## src/rtl/irq_pending_ctrl.sv

```systemverilog
`default_nettype none
// ============================================================================
//  Module      : irq_pending_ctrl
//  Description : Interrupt capture and arbitration stage.
//                Rising edges on irq_in are latched into a pending register
//                whatever the mask says. In IDLE, the lowest-index pending
//                source that is also enabled is captured and presented on
//                irq_out/irq_id. The request is held until ack. Edges that
//                arrive while their source is already pending are counted
//                in a saturating counter.
//  Ports       : clk          - system clock
//                reset        - synchronous reset, active-high
//                irq_in       - raw interrupt lines (same clock domain)
//                mask         - 1 = source enabled for arbitration
//                ack          - one-cycle acknowledge of the presented irq_id
//                irq_out      - interrupt request level
//                irq_id       - index of the presented interrupt
//                pending      - pending register, masked and unmasked sources
//                missed_count - saturating count of lost edges, all sources
//  Notes       : ID_W must equal $clog2(NUM_SRC).
//  Revision    : 1.0 - initial release
// ============================================================================
module irq_pending_ctrl #(
    parameter int NUM_SRC = 4,
    parameter int ID_W    = 2,
    parameter int OVF_W   = 4
) (
    input  logic               clk,
    input  logic               reset,
    input  logic [NUM_SRC-1:0] irq_in,
    input  logic [NUM_SRC-1:0] mask,
    input  logic               ack,
    output logic               irq_out,
    output logic [ID_W-1:0]    irq_id,
    output logic [NUM_SRC-1:0] pending,
    output logic [OVF_W-1:0]   missed_count
);

    // Width that can hold the number of edges lost in a single cycle.
    localparam int CNT_W = $clog2(NUM_SRC + 1);
    // One bit wider than either operand, so the sum cannot wrap before the
    // saturation compare.
    localparam int SUM_W = ((OVF_W > CNT_W) ? OVF_W : CNT_W) + 1;

    localparam logic [OVF_W-1:0] C_MISSED_MAX = {OVF_W{1'b1}};

    localparam logic [0:0] S_IDLE   = 1'b0;
    localparam logic [0:0] S_ASSERT = 1'b1;

    logic [0:0]         r_state;
    logic [0:0]         w_state_nxt;
    logic [NUM_SRC-1:0] r_irq_prev;
    logic [NUM_SRC-1:0] r_pending;
    logic [NUM_SRC-1:0] w_pending_nxt;
    logic [OVF_W-1:0]   r_missed;
    logic [OVF_W-1:0]   w_missed_nxt;
    logic [ID_W-1:0]    r_irq_id;
    logic [ID_W-1:0]    w_irq_id_nxt;
    logic               r_irq_out;
    logic               w_irq_out_nxt;

    logic [NUM_SRC-1:0] w_rise;
    logic [NUM_SRC-1:0] w_clr;
    logic [NUM_SRC-1:0] w_lost;
    logic [NUM_SRC-1:0] w_req;
    logic [CNT_W-1:0]   w_lost_cnt;
    logic [SUM_W-1:0]   w_sum;
    logic [ID_W-1:0]    w_low_id;

    assign w_rise = irq_in & ~r_irq_prev;
    assign w_req  = r_pending & mask;

    // One-hot clear of the presented source when it is acknowledged.
    for (genvar gi = 0; gi < NUM_SRC; gi++) begin : g_clr
        assign w_clr[gi] = (r_state == S_ASSERT) && ack && (r_irq_id == ID_W'(gi));
    end

    // A new edge on the source being cleared wins, so it is not lost.
    assign w_lost        = w_rise & r_pending & ~w_clr;
    assign w_pending_nxt = (r_pending & ~w_clr) | w_rise;

    always_comb begin
        w_lost_cnt = '0;
        for (int i = 0; i < NUM_SRC; i++) begin
            w_lost_cnt = w_lost_cnt + CNT_W'(w_lost[i]);
        end
    end

    always_comb begin
        w_sum        = SUM_W'(r_missed) + SUM_W'(w_lost_cnt);
        w_missed_nxt = (w_sum > SUM_W'(C_MISSED_MAX)) ? C_MISSED_MAX : w_sum[OVF_W-1:0];
    end

    // Lowest-index requesting source; scanning downward lets the lowest win.
    always_comb begin
        w_low_id = '0;
        for (int i = NUM_SRC - 1; i >= 0; i--) begin
            if (w_req[i]) begin
                w_low_id = ID_W'(i);
            end
        end
    end

    // Next-state and output logic. irq_id/irq_out only change on the
    // IDLE->ASSERT and ASSERT->IDLE transitions, so masking a source that is
    // already being presented does not withdraw it.
    always_comb begin
        w_state_nxt   = r_state;
        w_irq_id_nxt  = r_irq_id;
        w_irq_out_nxt = r_irq_out;
        case (r_state)
            S_IDLE: begin
                if (|w_req) begin
                    w_irq_id_nxt  = w_low_id;
                    w_irq_out_nxt = 1'b1;
                    w_state_nxt   = S_ASSERT;
                end
            end
            S_ASSERT: begin
                if (ack) begin
                    w_irq_out_nxt = 1'b0;
                    w_state_nxt   = S_IDLE;
                end
            end
            default: begin
                w_irq_out_nxt = 1'b0;
                w_state_nxt   = S_IDLE;
            end
        endcase
    end

    always_ff @(posedge clk) begin
        if (reset) begin
            r_state    <= S_IDLE;
            r_irq_prev <= '0;
            r_pending  <= '0;
            r_missed   <= '0;
            r_irq_id   <= '0;
            r_irq_out  <= 1'b0;
        end else begin
            r_state    <= w_state_nxt;
            r_irq_prev <= irq_in;
            r_pending  <= w_pending_nxt;
            r_missed   <= w_missed_nxt;
            r_irq_id   <= w_irq_id_nxt;
            r_irq_out  <= w_irq_out_nxt;
        end
    end

    assign irq_out      = r_irq_out;
    assign irq_id       = r_irq_id;
    assign pending      = r_pending;
    assign missed_count = r_missed;

endmodule
`default_nettype wire

```

## config.mk

```make
export PLATFORM = asap7
export DESIGN_NAME = irq_pending_ctrl
export DESIGN_NICKNAME = d
export VERILOG_FILES = /design/src/rtl/irq_pending_ctrl.sv
export SDC_FILE = /design/constraint.sdc
export NUM_CORES = 1
export LEC_CHECK = 0
export BUFFER_PORTS_ARGS = -buffer_cell BUFx4_ASAP7_75t_R
export CELL_PAD_IN_SITES_DETAIL_PLACEMENT = 0
export CELL_PAD_IN_SITES_GLOBAL_PLACEMENT = 1
export CORE_MARGIN = 1.5
export CORE_UTILIZATION = 40
export CORNER = TC
export CTS_CLUSTER_SIZE = 12
export DETAILED_ROUTE_END_ITERATION = 8
export PLACE_DENSITY_LB_ADDON = 0.1
export SYNTH_ARGS = -nofsm -noshare
export SYNTH_HDL_FRONTEND = slang
export SYNTH_SLANG_ARGS = --single-unit
```

## constraint.sdc

```tcl
# times in ps, capacitances in fF
create_clock -name clk -period 540 [get_ports clk]
set_clock_uncertainty 5 [all_clocks]
set_input_delay 81 -clock clk [delete_from_list [all_inputs] [get_ports clk]]
set_output_delay 81 -clock clk [all_outputs]
set_load 10 [all_outputs]
```

# == Word level (Yosys, flattened, before mapping) ==
# Cells that the tools add are included.
# word_totals
ff_bits,16
input_bits,11
elab_cells,45
# op_classes
add_sub_neg,4
magnitude_cmp,1
n_eq_ne,5
muxes,11
bitwise_logic,9
reduce_logical,9
# ops
operator,n
4-bit AND,5
2-bit 2-to-1 mux,4
4-bit inverter,2
4-bit by 3-bit adder with 5-bit output,1
"5-bit by 4-bit > comparator with 1-bit output, second input constant",1
1-bit logical AND,5
"2-bit == test, second input constant",2
1-bit 2-to-1 mux,4
4-bit 2-to-1 mux,1
"2-bit != test, second input constant",2
4-bit OR,1
1-bit case mux with 2 select lines,2
2-bit AND reduction,2
4-bit OR reduction,1
2-bit by 1-bit adder with 3-bit output,1
3-bit by 1-bit adder with 3-bit output,1
1-bit by 1-bit adder with 2-bit output,1
"2-bit by 1-bit == test with 1-bit output, second input constant",1
2-bit zero test,1
1-bit inverter,1

# == Depth between registers and ports, before layout ==
# Gate-level depths: netlist of run 1.
# logic_depth
ltp_word,10
mapped_depth,12
mapped_depth_nobuf,12

# == Worst setup path before layout of run 1 ==
# OpenSTA, ideal clock, no wires.
# synth_path
path_type,flip-flop to flip-flop
startpoint,reg r_irq_id[1] (netlist: irq_id[1])
endpoint,reg r_missed[2] (netlist: missed_count[2])
setup_time_ps,6.9
arrival_time_ps,413.6
required_ps,528.1
slack_ps,114.5
path_stages_with_launch,13
path_cell_list,DFFHQNx1 > INVx1 > AND3x1 > AO21x1 > OR2x2 > FAx1 > INVx1 > FAx1 > INVx1 > FAx1 > INVx1 > OR3x1 > OA211x2
# synth_between
elab_chain_len,10
elab_cells_between_ends,16
classes_between,add/sub: 4; order compare: 1; eq/ne: 3; mux: 1; bitwise: 2; reduce/logical: 5
# synth_rtl
item,line_no,source
"start, declared",57,logic [ID_W-1:0] r_irq_id;
"start signal, assigned",145,r_irq_id <= w_irq_id_nxt;
2-bit by 1-bit == test with 1-bit output / 2-bit zero test (equally long branches),75,assign w_clr[gi] = (r_state == S_ASSERT) && ack && (r_irq_id == ID_W'(gi));
1-bit logical AND,75,
4-bit inverter (*),79,assign w_lost = w_rise & r_pending & ~w_clr;
4-bit AND (*),79,
1-bit by 1-bit adder with 2-bit output,85,w_lost_cnt = w_lost_cnt + CNT_W'(w_lost[i]);
2-bit by 1-bit adder with 3-bit output,85,
3-bit by 1-bit adder with 3-bit output (*),85,
4-bit by 3-bit adder with 5-bit output (*),90,w_sum = SUM_W'(r_missed) + SUM_W'(w_lost_cnt);
5-bit by 4-bit > comparator with 1-bit output,91,w_missed_nxt = (w_sum > SUM_W'(C_MISSED_MAX)) ? C_MISSED_MAX : w_sum[OVF_W-1:0];
4-bit 2-to-1 mux (*),91,
"end signal, assigned",144,r_missed <= w_missed_nxt;
"end, declared",55,logic [OVF_W-1:0] r_missed;
# Every way passes the cells marked *; elsewhere a longest branch is shown, timed or not.
# A chain may end at the register's enable or synchronous reset.

# == Worst setup path in the final report of run 1 ==
# layout_path
startpoint,reg r_state
endpoint,reg r_missed[2] (netlist: missed_count[2])
# layout_between
elab_chain_len,10
elab_cells_between_ends,13
classes_between,add/sub: 4; order compare: 1; mux: 1; bitwise: 2; reduce/logical: 5
# layout_rtl
item,line_no,source
"start, declared",50,logic [0:0] r_state;
"start signal, assigned",141,r_state <= w_state_nxt;
1-bit logical AND (*),75,
1-bit logical AND,75,
4-bit inverter (*),79,
4-bit AND (*),79,
1-bit by 1-bit adder with 2-bit output,85,
2-bit by 1-bit adder with 3-bit output,85,
3-bit by 1-bit adder with 3-bit output (*),85,
4-bit by 3-bit adder with 5-bit output (*),90,
5-bit by 4-bit > comparator with 1-bit output,91,
4-bit 2-to-1 mux (*),91,
# Marked as above.

==> summary.md, run 1 <==
| Metric | Value |
|---|---|
| Status | `finished clean` |
| Power per cell area | `~6400 nW/um2` |
| Fin. max-slew vios | `0` |
| Setup TNS | `0 ps` |
| Starting Density | `0.4329` |
| FFs w/ async S/R, synth | `0` |
| Cell taking the most area after synthesis | `DFFHQNx1` |
| MaxCap Viol Count | `0` |
| FF+latch count, synth | `16` |
| Most used cell, CP | `INVx1` |
| Hold Path End | `irq_out` |
| Placed cell area | `14.03 um2` |
| Fin. Hold Viols | `0` |
| Mapped Nets | `100` |
| Num CTS Buffers | `3` |
| # DRC | `0` |
| Final Cell Area | `between 10 and 15 um2` |
| Slowest stage delay, CP | `75 ps` |
| Total number of vias | `roughly 760` |
| Initial drt markers | `11` |
| Die outline area | `67.58 um2` |
| Core box area | `about 25 um2` |
| Die Wd | `a little over 8 um` |
| Cells on worst reg2reg path | `12` |
| Hold Slack | `~50 ps` |
| TritonCTS clock tree | `done` |
| CTS Sinks | `16` |
| Pin count of the biggest net entering global routing | `11` |
| CTS root buffer | `BUFx2` |
| Top_reg_cell synth | `DFFHQNx1` |
| Total power | `0.00009237 W` |
| RSZ-0062 raised after global routing | `no` |
| Hold Buf Count CTS | `0` |
| Setup violators final | `0` |
| CP cell instances | `INVx1 -> AND3x1 -> AO21x1 -> OR2x2 -> FAx1 -> INVx1 -> FAx1 -> INVx1 -> FAx1 -> INVx1 -> OR3x1 -> OA211x2` |
| Cell variety after synth | `19` |
| Hold path cells | `2` |
| Relative slew slack | `0.8042` |
| Max VDD drop | `2207 uV` |
| Synth top area cells | `DFFHQNx1 43%, INVx1 6.4%, FAx1 5.6%` |
| Worst Tran Pin Value | `between 60 and 70 ps` |
| Synth Area per Inst | `roughly 0.13 um2` |
| Crit end category | `flop` |
| Area Growth Syn to Fin | `31.68%` |
| Clk buf depth | `2` |
| YS warnings | `1` |
| Post-DRT Antenna Nets | `0` |
| Hold_sp | `reset` |
| I/O pin count | `22` |
| WL/cell | `1.349 um` |
| GRT Overall Usage | `0.03818` |
| DP HPWL | `172.5 um` |
| CP Class | `reg -> reg` |
| Pleak | `12.53 nW` |
| IO buf count | `21` |
| # diodes | `0` |
| Peak fanout along the critical path | `6` |
| Number of global-route vias before repair | `just under 800` |
| Vias per inst | `5.178` |
| Pre-CTS setup slack | `around 110 ps` |
| Area share of the largest cell type after synthesis | `0.4278` |
| Peak Freq | `2329 MHz` |
| Fin crit period | `429.4 ps` |
| RePlAce Congestion | `roughly 0.47` |
| Layout net count | `between 100 and 150` |
| Post-Syn Area | `10.91 um2` |
| Total wire length | `roughly 200 um` |
| Post-CTS setup repair buffer count | `0` |
| First-pass GRT wire length | `approximately 330 um` |
| Post-synthesis sequential area ratio | `0.4278` |
| Part of the cycle the worst path needs | `0.7952` |
| Grt ovf | `0` |
| Die H | `slightly above 8 um` |
| CP required | `577 ps` |
| Arrival @ worst endpoint | `between 400 and 500 ps` |
| R2r endpoint | `missed_count[2]` |
| Crit-path slowest cell | `DFFHQNx1` |
| Critical path launch point type | `flop` |
| Gate Count Post-Synth | `86` |
| Hold Path Class | `in -> reg` |
| Drt first pass iters | `2` |
| FF-to-FF Start | `r_state` |
| # rows | `18` |
| Worst setup margin | `around 110 ps` |
| Clk pin slew, worst setup/hold paths | `between 20 and 30 ps` |
| Clock Latency Late Sink | `~44 ps` |
| FF-to-FF setup slack | `between 100 and 150 ps` |
| Share of layout cells above drive strength 1 | `0.4455` |
| PostCTS Resize Cnt | `0` |
| H-tree levels | `1` |
| Commonest cells post-synth | `16 x DFFHQNx1, 16 x INVx1, 7 x NAND2x1` |
==> routing by layer <==
layer,vias up,wire length [um],share of wire,track usage
M1,315,-,-,-
M2,390,76,0.39,0.06973
M3,34,93,0.47,0.07505
M4,17,13,0.066,0.01937
M5,0,14,0.071,0.02399
M6,0,0,0,0
M7,-,0,0,0
==> through the flow <==
stage | instances | utilization
after detailed placement | 142 | 0.5567
after global routing | 146 | 0.5700
after floorplan | 86 | -
after CTS | 146 | 0.5700
final | 146 | 0.5700
after global placement | 142 | 0.5567
==> how the worst max path moves through the flow <==
stage | from | end | slack [ps] | cells after the start
after global routing | r_state | missed_count[2] | 95 | 12
after floorplan | irq_id[1] | missed_count[2] | 115 | 12
after CTS | r_state | missed_count[2] | 109 | 12
final | r_state | missed_count[2] | 111 | 12
after global placement | ack | missed_count[2] | 116 | 12
after detailed placement | ack | missed_count[2] | 106 | 12
==> critical path: cells and delay by family (launching register included) <==
kind	cells	cell delay, ps
buffers and inverters	4	80
AND/OR/NAND/NOR	3	87
flip-flops	1	74
AO/OA/AOI/OAI	2	63
adder cells (fa/ha/maj)	3	116
==> cell families after synthesis <==
family	after synthesis	share of synthesized area
buffers and inverters	21	0.09759
AO/OA/AOI/OAI	21	0.2139
adder cells (fa/ha/maj)	4	0.06818
flip-flops	16	0.4278
AND/OR/NAND/NOR	24	0.1925
==> cells in the final DEF (no fill, tap or decap) <==
master and count:
AND2x2 5, AND3x1 3, AO21x1 5, AO221x1 1
AO22x2 2, AO32x1 1, AOI21x1 5, BUFx2 3
BUFx4 21, BUFx4f 1, DFFHQNx1 16, FAx1 3
INVx1 16, INVx3 4, MAJx2 1, NAND2x1 7
NOR2x1 1, OA211x2 3, OA21x2 4, OR2x2 5
OR3x1 3
==> power breakdown <==
part	switching, W	internal, W	total [W]	leakage (nW)
Clock	0.0000114	0.00000911	0.0000205	0.341
Sequential	0.00000291	0.0000390	0.0000419	3.61
Combinational	0.0000176	0.0000124	0.0000300	8.58
==> area by class of cell <==
| type | count | area, um2 |
|---|---|---|
| Clock buffer | 4 | 0.3353 |
| Fill cell | 152 | 10.83 |
| Inverter | 20 | 0.9914 |
| Multi-Input combinational cell | 49 | 5.176 |
| Sequential cell | 16 | 4.666 |
| Tap cell | 36 | 1.050 |
| Timing Repair Buffer | 21 | 2.143 |
==> sequential cells by signal (all words and copies together), names as in the netlist <==
signal,flops
irq_id,2
irq_out,1
missed_count,4
pending,4
r_irq_prev,4
r_state,1
(Power assumes the default switching activity.)
==> run 2, diff against run 1 <==
- clock period: 540 -> 450 ps (I/O delays scaled with it)
==> summary.md, run 2 (synthesis results as in run 1) <==
| Metric | Value |
|---|---|
| Status | `finished clean` |
| Hold Slack | `37.25 ps (-13.12 ps)` |
| Pin count of the biggest net entering global routing | `11 (unchanged)` |
| Util after Layout | `0.5735 (+0.003472)` |
| Post-CTS setup repair buffer count | `0 (unchanged)` |
| Vias per inst | `5.116 (-1.2%)` |
| I/O pin count | `22 (unchanged)` |
| WL/cell | `1.306 um (-3.2%)` |
| Total power | `0.0001113 W (+20%)` |
| CTS root buffer | `BUFx2` |
| Drt first pass iters | `2 (unchanged)` |
| Max VDD drop | `3177 uV (+44%)` |
| RePlAce Congestion | `0.4778 (+1.3%)` |
| Share of layout cells above drive strength 1 | `0.4505 (+0.004996)` |
| Starting Density | `0.4329 (unchanged)` |
| Pleak | `12.66 nW (+1.0%)` |
| CP required | `490 ps (-87 ps)` |
| Clk buf depth | `2 (unchanged)` |
| Layout net count | `126 (+0.80%)` |
| Power per cell area | `7701 nW/um2 (+20%)` |
| Placed cell area | `14.11 um2 (+0.62%)` |
| # rows | `18 (unchanged)` |
| Critical path launch point type | `flop` |
| H-tree levels | `1 (unchanged)` |
| Area Growth Syn to Fin | `32.48%` |
| MaxCap Viol Count | `0 (unchanged)` |
| Hold Path Class | `in -> reg` |
| Fin crit period | `400.1 ps (-29.24 ps)` |
| Hold Buf Count CTS | `0 (unchanged)` |
| Total number of vias | `752 (-0.53%)` |
| Grt ovf | `0 (unchanged)` |
| Clk pin slew, worst setup/hold paths | `29 ps (about the same)` |
| Number of global-route vias before repair | `756 (-4.3%)` |
| Initial drt markers | `21 (+10)` |
| TritonCTS clock tree | `done` |
| Most frequent cells in the layout | `21 x BUFx4, 16 x INVx1, 16 x DFFHQNx1` |
| Die Wd | `8.221 um (unchanged)` |
| Crit end category | `flop` |
| DP HPWL | `158.4 um (-8.2%)` |
| Peak Freq | `2499 MHz (+7.3%)` |
| # DRC | `0 (unchanged)` |
| Relative slew slack | `0.7819 (-0.02231)` |
| Worst Tran Pin Value | `69.79 ps (+7.139 ps)` |
| Num CTS Buffers | `3 (unchanged)` |
| Crit. Startpoint | `r_state` |
| PostCTS Resize Cnt | `0 (unchanged)` |
| FF-to-FF Start | `r_state` |
| CTS Sinks | `16 (unchanged)` |
| RSZ-0062 raised after global routing | `no` |
| CP Class | `reg -> reg` |
| Die H | `8.221 um (unchanged)` |
| Arrival @ worst endpoint | `440 ps (-26 ps)` |
| Total wire length | `192 um (-2.5%)` |
| Commonest non-fill, non-tap cell in the layout | `BUFx4` |
| Setup violators final | `0 (unchanged)` |
| GRT Overall Usage | `0.03773 (-0.0004485)` |
| Clock Latency Late Sink | `44 ps (about the same)` |
| Setup TNS | `0 ps (unchanged)` |
| # diodes | `0 (unchanged)` |
| Die outline area | `67.58 um2 (unchanged)` |
| Part of the cycle the worst path needs | `0.8892 (+0.09405)` |
| Post-DRT Antenna Nets | `0 (unchanged)` |
| Fin. Hold Viols | `0 (unchanged)` |
| First-pass GRT wire length | `323 um (-1.2%)` |
| Hold_sp | `reset` |
| Fin. max-slew vios | `0 (unchanged)` |
| IO buf count | `21 (unchanged)` |
| Final Cell Area | `14.45 um2 (+0.61%)` |
| Core box area | `25.19 um2 (unchanged)` |
| Peak fanout along the critical path | `3 (-3)` |
==> run 2: cell count changes in the layout (fill, tap and decap cells not counted) <==
cell | previous run | this run
BUFx3 | 0 | 1
==> run 2: stage by stage <==
step,setup WS [ps],cells
after floorplan,24.52,86
after global placement,31.45,143
after detailed placement,31.04,143
after CTS,46.78,147
after global routing,28.33,147
final,49.86,147
==> run 2: final cells by class <==
| class | instances | area, um2 |
|---|---|---|
| inverters | 20 | 0.9914 |
| flip-flops and latches | 16 | 4.666 |
| multi-input cells | 49 | 5.176 |
| well taps | 36 | 1.050 |
| clock buffers | 4 | 0.3353 |
| repair buffers | 22 | 2.231 |
| fillers | 150 | 10.75 |
==> run 2: critical path, stage by stage, from the launching register on <==
cell and delay, ps:
DFFHQNx1 58, INVx1 19, AND3x1 32, AO21x1 26
OR2x2 26, FAx1 47, INVx1 20, FAx1 35
INVx1 20, FAx1 34, INVx1 14, OR3x1 27
OA211x2 37
==> run 2: worst paths after layout <==
check,to,slack [ps],cells past startpoint
worst min-delay path,pending[2],37,2
worst max-delay path,missed_count[2],50,12
worst max register to register,missed_count[2],50,12
worst min register to register,pending[2],57,2
==> run 2: routing by layer <==
metal,track usage,up-vias,wire (um)
M7,0,-,0
M6,0,0,0
M5,0.01415,0,10
M4,0.02542,18,16
M3,0.07090,33,87
M2,0.07539,384,78
M1,-,317,-
==> run 2: where the power goes <==
part / switching [W] / leakage, nW / internal, W
Combinational: 0.0000215 / 8.71 / 0.0000153
Clock: 0.0000138 / 0.341 / 0.0000109
Sequential: 0.00000300 / 3.61 / 0.0000468
Total: 0.0000383 / 12.7 / 0.0000730
==> run 3, diff against run 2 <==
- ABC_AREA: not set -> 1
==> summary.md, run 3 <==
| Metric | Value |
|---|---|
| Post-synthesis sequential area ratio | `0.3883 (-0.03946)` |
| Total number of vias | `745 (-0.93%)` |
| Pin count of the biggest net entering global routing | `14 (+3)` |
| Initial drt markers | `10 (-52%)` |
| Setup violators final | `0 (unchanged)` |
| # fillers | `176 (+17%)` |
| Crit. Startpoint | `r_state` |
| Layout net count | `136 (+7.9%)` |
| Hold Path Class | `in -> reg` |
| Hold_sp | `reset` |
| H-tree levels | `1 (unchanged)` |
| Die Wd | `8.480 um (+3.2%)` |
| Peak fanout along the critical path | `4 (+1)` |
| CTS Sinks | `16 (unchanged)` |
| Relative slew slack | `0.7180 (-0.06390)` |
| Post-CTS setup repair buffer count | `0 (unchanged)` |
| FF+latch count, synth | `16 (unchanged)` |
| Die H | `8.480 um (+3.2%)` |
| Cell taking the most area after synthesis | `DFFHQNx1` |
| CTS root buffer | `BUFx2` |
| Setup TNS | `0 ps (unchanged)` |
| CP required | `486 ps (-4 ps)` |
| FFs w/ async S/R, synth | `0 (unchanged)` |
| Max VDD drop | `3248 uV (+2.2%)` |
| Synth top area cells | `DFFHQNx1 39%, NAND2x1 9.5%, OA21x2 7.6%` |
| # DRC | `0 (unchanged)` |
| Commonest cells post-synth | `16 x DFFHQNx1, 15 x INVx1, 13 x NAND2x1` |
| # diodes | `0 (unchanged)` |
| Clk buf depth | `2 (unchanged)` |
| Core box area | `27.98 um2 (+11%)` |
| Combinational Power Share | `0.340 (+0.010)` |
| RSZ-0062 raised after global routing | `no` |
| Mapped Nets | `111 (+11%)` |
| Hold Buf Count CTS | `0 (unchanged)` |
| GRT Overall Usage | `0.03713 (-0.0005987)` |
| Count leader, synth | `DFFHQNx1` |
| CP Class | `reg -> reg` |
| Sequential power share | `0.446 (about the same)` |
| Pleak | `13.44 nW (+6.2%)` |
| Clk pin slew, worst setup/hold paths | `29 ps (about the same)` |
| IO buf count | `21 (unchanged)` |
| Drt first pass iters | `2 (unchanged)` |
| Gate Count Post-Synth | `97 (+13%)` |
| Total power | `0.0001126 W (+1.2%)` |
| Worst Tran Pin Value | `90.23 ps (+20.45 ps)` |
| Critical path launch point type | `flop` |
| Most frequent cells in the layout | `21 x BUFx4, 16 x DFFHQNx1, 15 x INVx1` |
| Starting Density | `0.4294 (-0.003487)` |
| Status | `finished clean` |
| Num CTS Buffers | `3 (unchanged)` |
| Grt ovf | `0 (unchanged)` |
| Die outline area | `71.91 um2 (+6.4%)` |
| Peak Freq | `2508 MHz (+0.34%)` |
| Cell internal pwr | `0.00007263 W (-0.48%)` |
| Fin crit period | `398.8 ps (-1.360 ps)` |
| I/O pin count | `22 (unchanged)` |
| Commonest non-fill, non-tap cell in the layout | `BUFx4` |
| Arrival @ worst endpoint | `435 ps (-6 ps)` |
| Clock Power Share | `0.214 (-0.008)` |
| Top_reg_cell synth | `DFFHQNx1` |
| MaxCap Viol Count | `0 (unchanged)` |
| Synth Area per Inst | `0.1239 um2 (-2.3%)` |
| Crit end category | `flop` |
| Cell variety after synth | `20 (+1)` |
| Sw Ratio | `0.3546 (+0.01060)` |
| DP HPWL | `169.2 um (+6.8%)` |
| Area share of the largest cell type after synthesis | `0.3883 (-0.03946)` |
| Share of layout cells above drive strength 1 | `0.4793 (+0.02889)` |
| Total wire length | `193 um (+0.52%)` |
| YS warnings | `1 (unchanged)` |
| Part of the cycle the worst path needs | `0.8862 (-0.003022)` |
| PostCTS Resize Cnt | `0 (unchanged)` |
| Number of global-route vias before repair | `817 (+8.1%)` |
| Placed Cells | `155 (+8.4%)` |
| # rows | `19 (+1)` |
| NetSw | `0.00003991 W (+4.3%)` |
| Power per cell area | `7249 nW/um2 (-5.9%)` |
| FF-to-FF Start | `r_state` |
| WL/cell | `1.214 um (-7.1%)` |
| Vias per inst | `4.686 (-8.4%)` |
| Area Growth Syn to Fin | `29.25%` |
| Non-Filler Instances | `159 (+8.2%)` |
| Fin. max-slew vios | `0 (unchanged)` |
| Clock Latency Late Sink | `43 ps (about the same)` |
| First-pass GRT wire length | `331 um (+2.5%)` |
| RePlAce Congestion | `0.4987 (+4.4%)` |
| Fin. Hold Viols | `0 (unchanged)` |
| Post-DRT Antenna Nets | `0 (unchanged)` |
| Post-Syn Area | `12.01 um2 (+10%)` |
| TritonCTS clock tree | `done` |
[run 3: changes by cell type after synthesis, moves of 4 or more]
cell / delta
INVx2: +7
OA21x2: +5
NOR2x2: +5
AO21x1: -5
NAND2x1: +6
INVx3: -4
OR2x2: -4
[run 3: power by group through the flow]
stage / combinational (W) / clock, W / sequential (W)
3_3_place_gp: 0.0000384 / 0 / 0.0000520
5_1_grt: 0.0000398 / 0.0000258 / 0.0000504
2_1_floorplan: 0.0000296 / 0 / 0.0000517
3_5_place_dp: 0.0000386 / 0 / 0.0000520
4_1_cts: 0.0000387 / 0.0000249 / 0.0000502
6_report: 0.0000383 / 0.0000241 / 0.0000502
[run 3: cell families (layout without fill, tap and decap cells)]
kind of cell | after synthesis | after routing | share of synthesized area
fa+ha+maj | 4 | 4 | 0.06189
compound gates | 15 | 15 | 0.1347
buf+inv | 23 | 47 | 0.09466
flops | 16 | 16 | 0.3883
simple gates | 39 | 39 | 0.3204
[run 3: path summary, 6_finish.rpt]
check                          to  slack (ps)  cells past startpoint
setup / recovery  missed_count[2]          51                     12
hold / removal         pending[0]          31                      2
setup reg to reg  missed_count[2]          51                     12
hold reg to reg        pending[0]          58                      2
[run 3: routing by layer]
layer  global-route usage  wire length [um]  vias to the layer above  part of all wire
M7                      0                 0                        -                 0
M6                      0                 0                        0                 0
M5                0.01908                12                        0             0.062
M4                0.01819                14                       14             0.073
M3                0.07426                89                       26              0.46
M2                0.07031                76                      371              0.39
M1                      -                 -                      334                 -
[run 3: final cells by class]
type / instances / area [um2] / share of cell area
multi-input combinational: 58 / 6.211 / 0.4000
sequential: 16 / 4.666 / 0.3005
timing repair buffer: 21 / 2.143 / 0.1380
tap: 38 / 1.108 / 0.07136
inverter: 22 / 1.064 / 0.06854
clock buffer: 4 / 0.3353 / 0.02160
[run 3: through the flow]
stage / setup slack [ps] / area [um2] / hold slack, ps / utilization
after floorplan: 59.76 / 12.01 / 56.15 / -
after global placement: 55.18 / 15.19 / 58.35 / 0.5430
after detailed placement: 52.94 / 15.19 / 58.92 / 0.5430
after CTS: 48.15 / 15.53 / 30.28 / 0.5550
after global routing: 31.72 / 15.53 / 29.17 / 0.5550
final: 51.22 / 15.53 / 31.31 / 0.5550
[run 3: critical path, stage by stage, from the launching register on]
cell      delay (ps)
DFFHQNx1          71
INVx1             23
NAND2x1           20
OA21x2            30
NAND2x1           15
FAx1              47
INVx1             20
FAx1              35
INVx1             20
FAx1              33
INVx1             14
OR3x1             28
OA211x2           35
